==> src/rtl/ones_count_seq.sv <==
// ones_count_seq: drives an attached shift register (load, then WIDTH right
// shifts) and accumulates its serial LSB to report the word's population count.
module ones_count_seq #(
   parameter int unsigned WIDTH = 8,
   parameter int unsigned CW    = 4
) (
   input  logic          i_clk,
   input  logic          i_rst,
   input  logic          i_start,
   input  logic          i_bit,
   output logic [1:0]    o_sel,
   output logic          o_busy,
   output logic          o_done,
   output logic [CW-1:0] o_count
);

   localparam int unsigned BCW = (WIDTH > 2) ? $clog2(WIDTH) : 1;
   localparam logic [BCW-1:0] LAST_BIT = BCW'(WIDTH - 1);

   localparam logic [1:0] SEL_HOLD  = 2'b00;
   localparam logic [1:0] SEL_SHR   = 2'b10;
   localparam logic [1:0] SEL_LOAD  = 2'b11;

   typedef enum logic [1:0] {
      S_IDLE  = 2'd0,
      S_LOAD  = 2'd1,
      S_SHIFT = 2'd2,
      S_DONE  = 2'd3
   } state_t;

   state_t           r_state;
   state_t           w_state_nxt;
   logic [CW-1:0]    r_acc;
   logic [BCW-1:0]   r_bitcnt;
   logic [CW-1:0]    r_count;
   logic [1:0]       r_sel;
   logic             r_busy;
   logic             r_done;
   logic [CW-1:0]    w_acc_sum;

   assign w_acc_sum = r_acc + CW'(i_bit);

   assign o_sel   = r_sel;
   assign o_busy  = r_busy;
   assign o_done  = r_done;
   assign o_count = r_count;

   // State register
   always_ff @(posedge i_clk) begin
      if (i_rst) begin
         r_state <= S_IDLE;
      end else begin
         r_state <= w_state_nxt;
      end
   end

   // Next-state decode; start requests outside IDLE/DONE are dropped
   always_comb begin
      w_state_nxt = r_state;
      case (r_state)
         S_IDLE:  if (i_start) w_state_nxt = S_LOAD;
         S_LOAD:  w_state_nxt = S_SHIFT;
         S_SHIFT: if (r_bitcnt == '0) w_state_nxt = S_DONE;
         S_DONE:  w_state_nxt = i_start ? S_LOAD : S_IDLE;
         default: w_state_nxt = S_IDLE;
      endcase
   end

   // Registered output decode of the state being entered
   always_ff @(posedge i_clk) begin
      if (i_rst) begin
         r_sel  <= SEL_HOLD;
         r_busy <= 1'b0;
         r_done <= 1'b0;
      end else begin
         r_sel  <= SEL_HOLD;
         r_busy <= 1'b0;
         r_done <= 1'b0;
         case (w_state_nxt)
            S_LOAD: begin
               r_sel  <= SEL_LOAD;
               r_busy <= 1'b1;
            end
            S_SHIFT: begin
               r_sel  <= SEL_SHR;
               r_busy <= 1'b1;
            end
            S_DONE:  r_done <= 1'b1;
            default: r_sel  <= SEL_HOLD;
         endcase
      end
   end

   // Accumulator, bit counter and result; result only moves on DONE entry
   always_ff @(posedge i_clk) begin
      if (i_rst) begin
         r_acc    <= '0;
         r_bitcnt <= '0;
         r_count  <= '0;
      end else begin
         case (r_state)
            S_LOAD: begin
               r_acc    <= '0;
               r_bitcnt <= LAST_BIT;
            end
            S_SHIFT: begin
               r_acc    <= w_acc_sum;
               r_bitcnt <= r_bitcnt - BCW'(1);
               if (r_bitcnt == '0) r_count <= w_acc_sum;
            end
            default: begin
               r_acc    <= r_acc;
               r_bitcnt <= r_bitcnt;
            end
         endcase
      end
   end

endmodule

==> config.mk <==
export PLATFORM = ihp-sg13g2
export DESIGN_NAME = ones_count_seq
export DESIGN_NICKNAME = d
export VERILOG_FILES = /design/src/rtl/ones_count_seq.sv
export SDC_FILE = /design/constraint.sdc
export NUM_CORES = 1
export LEC_CHECK = 0
export BUFFER_PORTS_ARGS = -buffer_cell sg13g2_buf_2
export CAP_MARGIN = 20
export CORE_AREA = 22 22 85 88
export DETAILED_ROUTE_END_ITERATION = 7
export DIE_AREA = 0 0 107 110
export PLACE_DENSITY = 0.71
export SLEW_MARGIN = 20
export SYNTH_ARGS = -nofsm -noshare
export SYNTH_HDL_FRONTEND = slang
export SYNTH_SLANG_ARGS = --single-unit
==> constraint.sdc <==
create_clock -name i_clk -period 0.95 [get_ports i_clk]
set_input_delay 0.19 -clock i_clk [delete_from_list [all_inputs] [get_ports i_clk]]
set_output_delay 0.19 -clock i_clk [all_outputs]
set_load 0.02 [all_outputs]
==> flow_summary.ini, run 1 <==
[grt]
track_usage_pct = 3.16
grt_pass1_wl_um = 3920
grt_pass1_vias = 671
antenna_found_initial = 0
grt_max_degree = 9
grt.overflow.total = 0

[sta]
finalSetupViolCount = 0
slew_viol_final = 0
hold_viol_final = 0
max_freq_mhz = 1150
finalSetupTns_ns = 0
worst_slew_pin_slew_ns = 0.225
clock_skew_ns = 0.0108
fin_crit_ns = 0.868
maxSlewHeadroom_pct = 91.0
drv_fanout = 0
min_period_over_period_pct = 91.4
grt_setup_unrepaired = false

[yosys]
syn_inst = 91
yosysUniqueCellTypes = 25
syn_area_um2 = 1540
synth_top_area_cell = dfrbpq_1
yosysWarnings = 1
seq_area_frac_synth_pct = 54.1
synth_area_per_cell_um2 = 16.9
ys_top_cells_by_area = dfrbpq_1 54%, o21ai_1 8.3%, nand2_1 3.8%, nand2b_1 3.5%, a21oi_1 2.9%
synth_top_area_share_pct = 54.1
synth.ff_latch_count = 17

[route]
vias = 665
metal3_length_um = 1060
wl_metal2_um = 1300
route.detailed.drc = 0
routed_wl_um = 2430
wl_per_cell_um = 18.8
routed_via_density = 5.16
dr.pass1.iters = 4
routed-wl-metal4_um = 63
antenna_left = 0
drt_first_iter_violations = 54

[clocking]
cts.sinks = 17
cts_buffers = 5
cts_resized = 0
clock_path_buffers = 2
clk_latency_ns = 0.19
cts_tree = done
cts_root_buf = buf_2
h-tree-depth = 2
clk_pin_slew_ns = 0.06

[critical_path]
path_max_fanout = 7
cp_data_arrival_time_ns = 0.94
end_kind = register
start_kind = register
criticalPathCategory = register to register
worst-r2r-cell-count = 4
required_ns = 1.02

[floorplan]
core_um2 = 4040
fp.dieH_um = 110
die_x_um = 107
taps = 0
core.rowCount = 17
dieArea_um2 = 11800
io_pins = 12
start_util_pct = 38.1

[cells_and_area]
area_growth_pct = 18.7
drive_above_1_share_pct = 17.1
layout.nets = 132
final_cell_mix = 17 x buf_2, 17 x dfrbpq_1, 17 x tiehi
stdcell_area_um2 = 1830
antenna_cells = 0

[job]
timing.max_cap.violations = 0

[power_and_ir_drop]
p_seq_share_pct = 65.4
switchingPower_mw = 0.401
powerDensity_nw_per_um2 = 970
power.total_mw = 1.77
ir_drop_mv = 5.64
internal_power_mw = 1.37
p_leak_nw = 142
clockPowerShare_pct = 15.6
sw_frac_of_total_pct = 22.6
p_comb_share_pct = 19.0

[placed_design]
place_hpwl_um = 1860
dpl_cell_area_um2 = 1740
portBuffers = 11
finalWeightedCongestion = 0.453

[outcome]
outcome = completed

[hold_path]
min_path_cells = 3
hold_class = input pin to register
==> flip-flops by register name (all words and copies together) (netlist names) <==
register,count
o_sel,2
r_state,2
o_done,1
o_busy,1
r_acc,4
r_bitcnt,3
o_count,4
==> metal layers <==
metal | global-route usage, % | part of all wire [%] | vias to the layer above
Metal3 | 4.90 | 44 | 10
Metal1 | - | - | 374
Metal4 | 0 | 2.6 | 0
Metal2 | 8.09 | 54 | 281
Metal5 | 0 | 0 | -
==> worst paths after layout <==
kind | startpoint | slack, ns | to
max reg2reg | r_acc[0]$_SDFFE_PP0P_ | 0.08 | r_acc[3]$_SDFFE_PP0P_
max | r_acc[0]$_SDFFE_PP0P_ | 0.08 | r_acc[3]$_SDFFE_PP0P_
min | i_rst | 0.22 | o_sel[0]$_SDFF_PP0_
min reg2reg | o_count[0]$_SDFFE_PP0P_ | 0.29 | o_count[0]$_SDFFE_PP0P_
==> power groups by stage <==
stage               Combinational, mW  Clock (mW)  Sequential (mW)
floorplan                       0.251           0             1.18
global placement                0.327           0             1.17
CTS                             0.339       0.286             1.16
finish                          0.337       0.277             1.16
detailed placement              0.336           0             1.17
global route                    0.376       0.327             1.17
==> metrics by stage <==
step	instances	hold slack (ns)	worst slack, ns	util (%)
5_1_grt	129	0.201	0.00652	45.2
2_1_floorplan	107	0.314	0.188	-
3_5_place_dp	119	0.276	0.0539	43.2
4_1_cts	127	0.213	0.0458	44.7
6_report	129	0.218	0.0816	45.2
3_3_place_gp	119	0.270	0.102	43.2
==> layout make-up <==
type,instances,area (µm²)
clock buffers,5,45.4
clock inverters,3,16.3
fillers,256,2210
inverters,5,29.0
multi-input cells,65,628
flip-flops and latches,17,833
tie cells,17,123
repair buffers,17,152
==> logic make-up after synthesis <==
group	share of synthesized area, %
AOI/OAI and AO/OA	13.8
and+or+nand+nor	22.3
xor gates and xnor gates	4.72
other	0.472
DFF	54.1
buffers and inverters	4.60
==> cell usage after synthesis <==
library cell and instances:
nand3_1 1, xor2_1 2, nor2_1 5, a21oi_1 5
nor2b_2 1, a221oi_1 2, nand2_1 8, a22oi_1 1
buf_2 2, inv_2 1, nor3_1 2, or2_2 1
or2_1 2, tiehi 1, nor3_2 1, o21ai_1 14
nand2b_1 6, dfrbpq_1 17, nand4_1 1, nor2b_1 3
nand3b_1 2, buf_8 1, and2_1 5, xnor2_1 3
inv_1 4
==> critical path: stages, from the launching register on <==
cell	delay [ns]
dfrbpq_1	0.26
nand4_1	0.20
nor3_1	0.13
o21ai_1	0.08
a21oi_1	0.07
==> repair_timing <==
item,in CTS,in global routing
setup buffers,0,2
endpoints found under the setup margin,0,4
hold buffers,0,0
(Power assumes the default switching activity.)
==> run 2: changes to the inputs <==
Settings changed: CTS_CLUSTER_DIAMETER from default to 150, GPL_TIMING_DRIVEN from default to 0.
Clock period 0.95 ns to 0.9 ns, I/O delays scaled along.
==> flow_summary.ini, run 2 (synthesis gave the netlist of run 1 again) <==
[outcome]
outcome = completed

[clocking]
cts.sinks = 17
clk_latency_ns = 0.19
cts_tree = done
h-tree-depth = 2
cts_buffers = 5
clk_pin_slew_ns = 0.06
clock_path_buffers = 2
cts_root_buf = buf_2

[critical_path]
cp_data_arrival_time_ns = 0.91
start_kind = register
slowest_stage = dfrbpq_2
path_max_fanout = 6
crit_buf_inv = 2
criticalPathCategory = register to register
critPathTopFamily = flip-flops
cpPeakStageDelay_ns = 0.22
end_kind = register
required_ns = 0.97
crit_chain = nand4_1, buf_2, buf_2, o21ai_1, a21oi_1
cp_common_cell = buf_2

[power_and_ir_drop]
powerDensity_nw_per_um2 = 1020
sw_frac_of_total_pct = 23.6
switchingPower_mw = 0.469
p_comb_share_pct = 23.1
ir_drop_mv = 6.98
p_leak_nw = 138
clockPowerShare_pct = 14.8
internal_power_mw = 1.52
p_seq_share_pct = 62.1

[sta]
holdWs_ns = 0.192
finalSetupViolCount = 0
drv_fanout = 0
slew_viol_final = 0
clock_skew_ns = 0.00866
worst_slew_pin_slew_ns = 0.163
hold_viol_final = 0
worst_slack_ns = 0.0571
min_period_over_period_pct = 93.7
fin_crit_ns = 0.843
max_freq_mhz = 1190
maxSlewHeadroom_pct = 93.5

[placed_design]
portBuffers = 11
place_ws_ns = -0.144
finalWeightedCongestion = 0.453
place_hpwl_um = 1980

[floorplan]
start_util_pct = 38.1
core_um2 = 4040
core.rowCount = 17
die_x_um = 107
dieArea_um2 = 11800
io_pins = 12
fp.dieH_um = 110
taps = 0

[route]
dr.pass1.iters = 4
routed_wl_um = 2710
antenna_left = 0
routed-wl-metal4_um = 21
vias = 707
drt_first_iter_violations = 46
route.detailed.drc = 0
routed_via_density = 5.20
metal3_length_um = 1130
wl_metal2_um = 1560
wl_per_cell_um = 19.9

[grt]
grt.overflow.total = 0
grt_max_degree = 9
track_usage_pct = 3.43
grt_pass1_wl_um = 4330
grt_pass1_vias = 750
antenna_found_initial = 0

[cells_and_area]
fillers = 244
antenna_cells = 0
final_cell_mix = 20 x buf_2, 17 x tiehi, 14 x o21ai_1
final_common_cell = buf_2
regArea_um2 = 844
area_growth_pct = 26.7
drive_above_1_share_pct = 27.2
multi_input_area_um2 = 640
layout.nets = 139

[job]
timing.max_cap.violations = 0

[hold_path]
hold_class = input pin to register
[run 2: cell count changes in the layout (fill, tap and decap cells not counted), moves of 2 or more]
cell / delta
buf_8: +2
dfrbpq_2: +6
dfrbpq_1: -6
buf_2: +3
[run 2: path summary, 6_finish.rpt]
path,cells past startpoint,slack [ns],to,startpoint
max,5,0.06,r_acc[3]$_SDFFE_PP0P_,r_acc[0]$_SDFFE_PP0P_
min,3,0.19,r_bitcnt[2]$_SDFFE_PP0P_,i_rst
max reg2reg,5,0.06,r_acc[3]$_SDFFE_PP0P_,r_acc[0]$_SDFFE_PP0P_
min reg2reg,2,0.29,o_count[1]$_SDFFE_PP0P_,o_count[1]$_SDFFE_PP0P_
[run 2: tightest hold or removal path: cells and delay by family]
| kind | cells | cell delay (ns) |
|---|---|---|
| buf+inv | 2 | 0.14 |
| compound gates | 1 | 0.03 |
[run 2: routing by layer]
metal	GRT usage, %	vias to the layer above	share of wire (%)
Metal1	-	387	-
Metal2	9.03	312	58
Metal3	5.13	8	42
Metal4	0	0	0.78
Metal5	0	-	0
[run 2: cell type report]
cell class	count	share of cell area, %
Buffer	3	2.14
Sequential cell	17	43.3
Timing Repair Buffer	21	10.6
Multi-Input combinational cell	65	32.9
Tie cell	17	6.33
Clock inverter	3	0.838
Inverter	5	1.58
Clock buffer	5	2.33
[run 2: repair_timing]
action	CTS	global route
endpoints found under the setup margin	7	7
setup buffers	2	5
pin swaps	1	4
hold buffers	0	0
resized for setup	4	11
hold endpoints to repair	0	0
[run 2: power by group through the flow]
| stage | logic, mW | registers [mW] | clock network, mW |
|---|---|---|---|
| after global routing | 0.501 | 1.24 | 0.338 |
| after detailed placement | 0.383 | 1.24 | 0 |
| final | 0.459 | 1.24 | 0.295 |
| after floorplan | 0.265 | 1.25 | 0 |
| after CTS | 0.397 | 1.23 | 0.300 |
| after global placement | 0.362 | 1.24 | 0 |
[run 2: per-stage QoR]
step / setup TNS [ns] / cell area [µm²] / power, mW / std cells / utilization (%)
final: 0 / 1950 / 1.99 / 136 / 48.2
after global placement: 0 / 1750 / 1.60 / 118 / 43.4
after floorplan: 0 / 1650 / 1.51 / 107 / -
after global routing: -0.0320 / 1950 / 2.08 / 136 / 48.2
after CTS: 0 / 1870 / 1.92 / 131 / 46.2
after detailed placement: -0.820 / 1780 / 1.62 / 121 / 44.0
==> run 3: changes to the inputs <==
Settings changed: RECOVER_POWER from default to 25, SLEW_MARGIN 20 to 0.
==> flow_summary.ini, run 3 (synthesis gave the netlist of run 1 again) <==
[outcome]
outcome = completed

[cells_and_area]
stdcell_area_um2 = 1940
fillers = 249
layout.nets = 139
regArea_um2 = 844
final_common_cell = tiehi
multi_input_area_um2 = 640
drive_above_1_share_pct = 23.5
final_cell_mix = 17 x tiehi, 15 x buf_2, 14 x o21ai_1
antenna_cells = 0
area_growth_pct = 26.1

[route]
wl_metal2_um = 1560
routed-wl-metal4_um = 25
drt_first_iter_violations = 47
dr.pass1.iters = 4
vias = 705
wl_per_cell_um = 19.9
topRoutingLayerUsed = Metal4
routed_via_density = 5.18
antenna_left = 0
route.detailed.drc = 0
metal3_length_um = 1120
routed_wl_um = 2710

[job]
timing.max_cap.violations = 0

[critical_path]
required_ns = 0.97
r2r-start = r_acc[0]$_SDFFE_PP0P_
criticalPathCategory = register to register
end_kind = register
start_kind = register
startpoint = r_acc[0]$_SDFFE_PP0P_
cp_data_arrival_time_ns = 0.92
path_max_fanout = 6

[clocking]
clk_latency_ns = 0.19
cts_root_buf = buf_2
clk_pin_slew_ns = 0.06
h-tree-depth = 2
cts_buffers = 5
clock_path_buffers = 2
cts.sinks = 17
cts_tree = done
hold_buffers = 0

[power_and_ir_drop]
powerDensity_nw_per_um2 = 1020
p_comb_share_pct = 22.8
internal_power_mw = 1.51
p_leak_nw = 138
clockPowerShare_pct = 14.9
p_seq_share_pct = 62.3
sw_frac_of_total_pct = 23.6
switchingPower_mw = 0.467
ir_drop_mv = 7.02

[sta]
hold_viol_final = 0
finalSetupTns_ns = 0
maxSlewHeadroom_pct = 93.4
worst_slew_pin_slew_ns = 0.167
min_period_over_period_pct = 94.5
fin_crit_ns = 0.851
drv_fanout = 0
clock_skew_ns = 0.00879
max_freq_mhz = 1180
slew_viol_final = 0
finalSetupViolCount = 0

[placed_design]
portBuffers = 11
dpl_cell_area_um2 = 1780
finalWeightedCongestion = 0.453
place_hpwl_um = 1980

[grt]
grt.overflow.total = 0
grt_max_degree = 9
antenna_found_initial = 0
grt_pass1_wl_um = 4330
track_usage_pct = 3.43
grt_pass1_vias = 750

[floorplan]
io_pins = 12
start_util_pct = 38.1
fp.dieH_um = 110
core.rowCount = 17
core_um2 = 4040
taps = 0
dieArea_um2 = 11800
die_x_um = 107

[hold_path]
hp-start = i_rst
hold_class = input pin to register
[run 3: changes by cell type in the layout (fill, tap and decap cells not counted)]
| cell | previous run | this run |
|---|---|---|
| buf_2 | 20 | 15 |
| buf_1 | 5 | 10 |
[run 3: worst paths after layout]
kind,to,slack [ns],cells after the start
setup / recovery,r_acc[3]$_SDFFE_PP0P_,0.05,5
hold / removal,r_bitcnt[2]$_SDFFE_PP0P_,0.19,3
setup reg to reg,r_acc[3]$_SDFFE_PP0P_,0.05,5
hold reg to reg,o_count[1]$_SDFFE_PP0P_,0.29,2
[run 3: worst max-delay path, stage by stage, from the launching register on]
cell and delay [ns]:
dfrbpq_2 0.22, nand4_1 0.13, buf_2 0.11, buf_2 0.08
o21ai_1 0.10, a21oi_1 0.09
[run 3: final cells by class]
| type | instances | share of cell area, % |
|---|---|---|
| plain buffers | 3 | 2.15 |
| clock buffers | 5 | 2.34 |
| inverters | 5 | 1.59 |
| clock inverters | 3 | 0.842 |
| multi-input cells | 65 | 33.0 |
| repair buffers | 21 | 10.2 |
| tie cells | 17 | 6.36 |
| flip-flops and latches | 17 | 43.5 |
[run 3: stage by stage]
stage | hold slack [ns] | util, % | setup slack, ns | power (mW) | instances
2_1_floorplan | 0.314 | - | 0.138 | 1.51 | 107
3_3_place_gp | 0.273 | 43.4 | 0.0330 | 1.60 | 118
3_5_place_dp | 0.277 | 44.0 | -0.144 | 1.62 | 121
4_1_cts | 0.186 | 46.2 | 0.0168 | 1.92 | 131
5_1_grt | 0.180 | 48.0 | -0.0253 | 2.07 | 136
6_report | 0.189 | 48.0 | 0.0492 | 1.98 | 136
[run 3: repair_timing]
item / in CTS / in global routing
endpoints found under the hold margin: 0 / 0
gates cloned: 0 / 0
pin swaps: 1 / 4
resized for setup: 4 / 11
setup buffers: 2 / 5
endpoints found under the setup margin: 7 / 7
[run 3: metal layers]
layer / GRT usage [%] / up-vias
Metal4: 0 / 0
Metal2: 9.03 / 308
Metal5: 0 / -
Metal3: 5.13 / 9
Metal1: - / 388
[run 3: power by group through the flow]
stage | Sequential [mW] | Clock, mW | Combinational, mW
floorplan | 1.25 | 0 | 0.265
finish | 1.23 | 0.296 | 0.451
global route | 1.24 | 0.338 | 0.495
CTS | 1.23 | 0.300 | 0.397
detailed placement | 1.24 | 0 | 0.383
global placement | 1.24 | 0 | 0.362
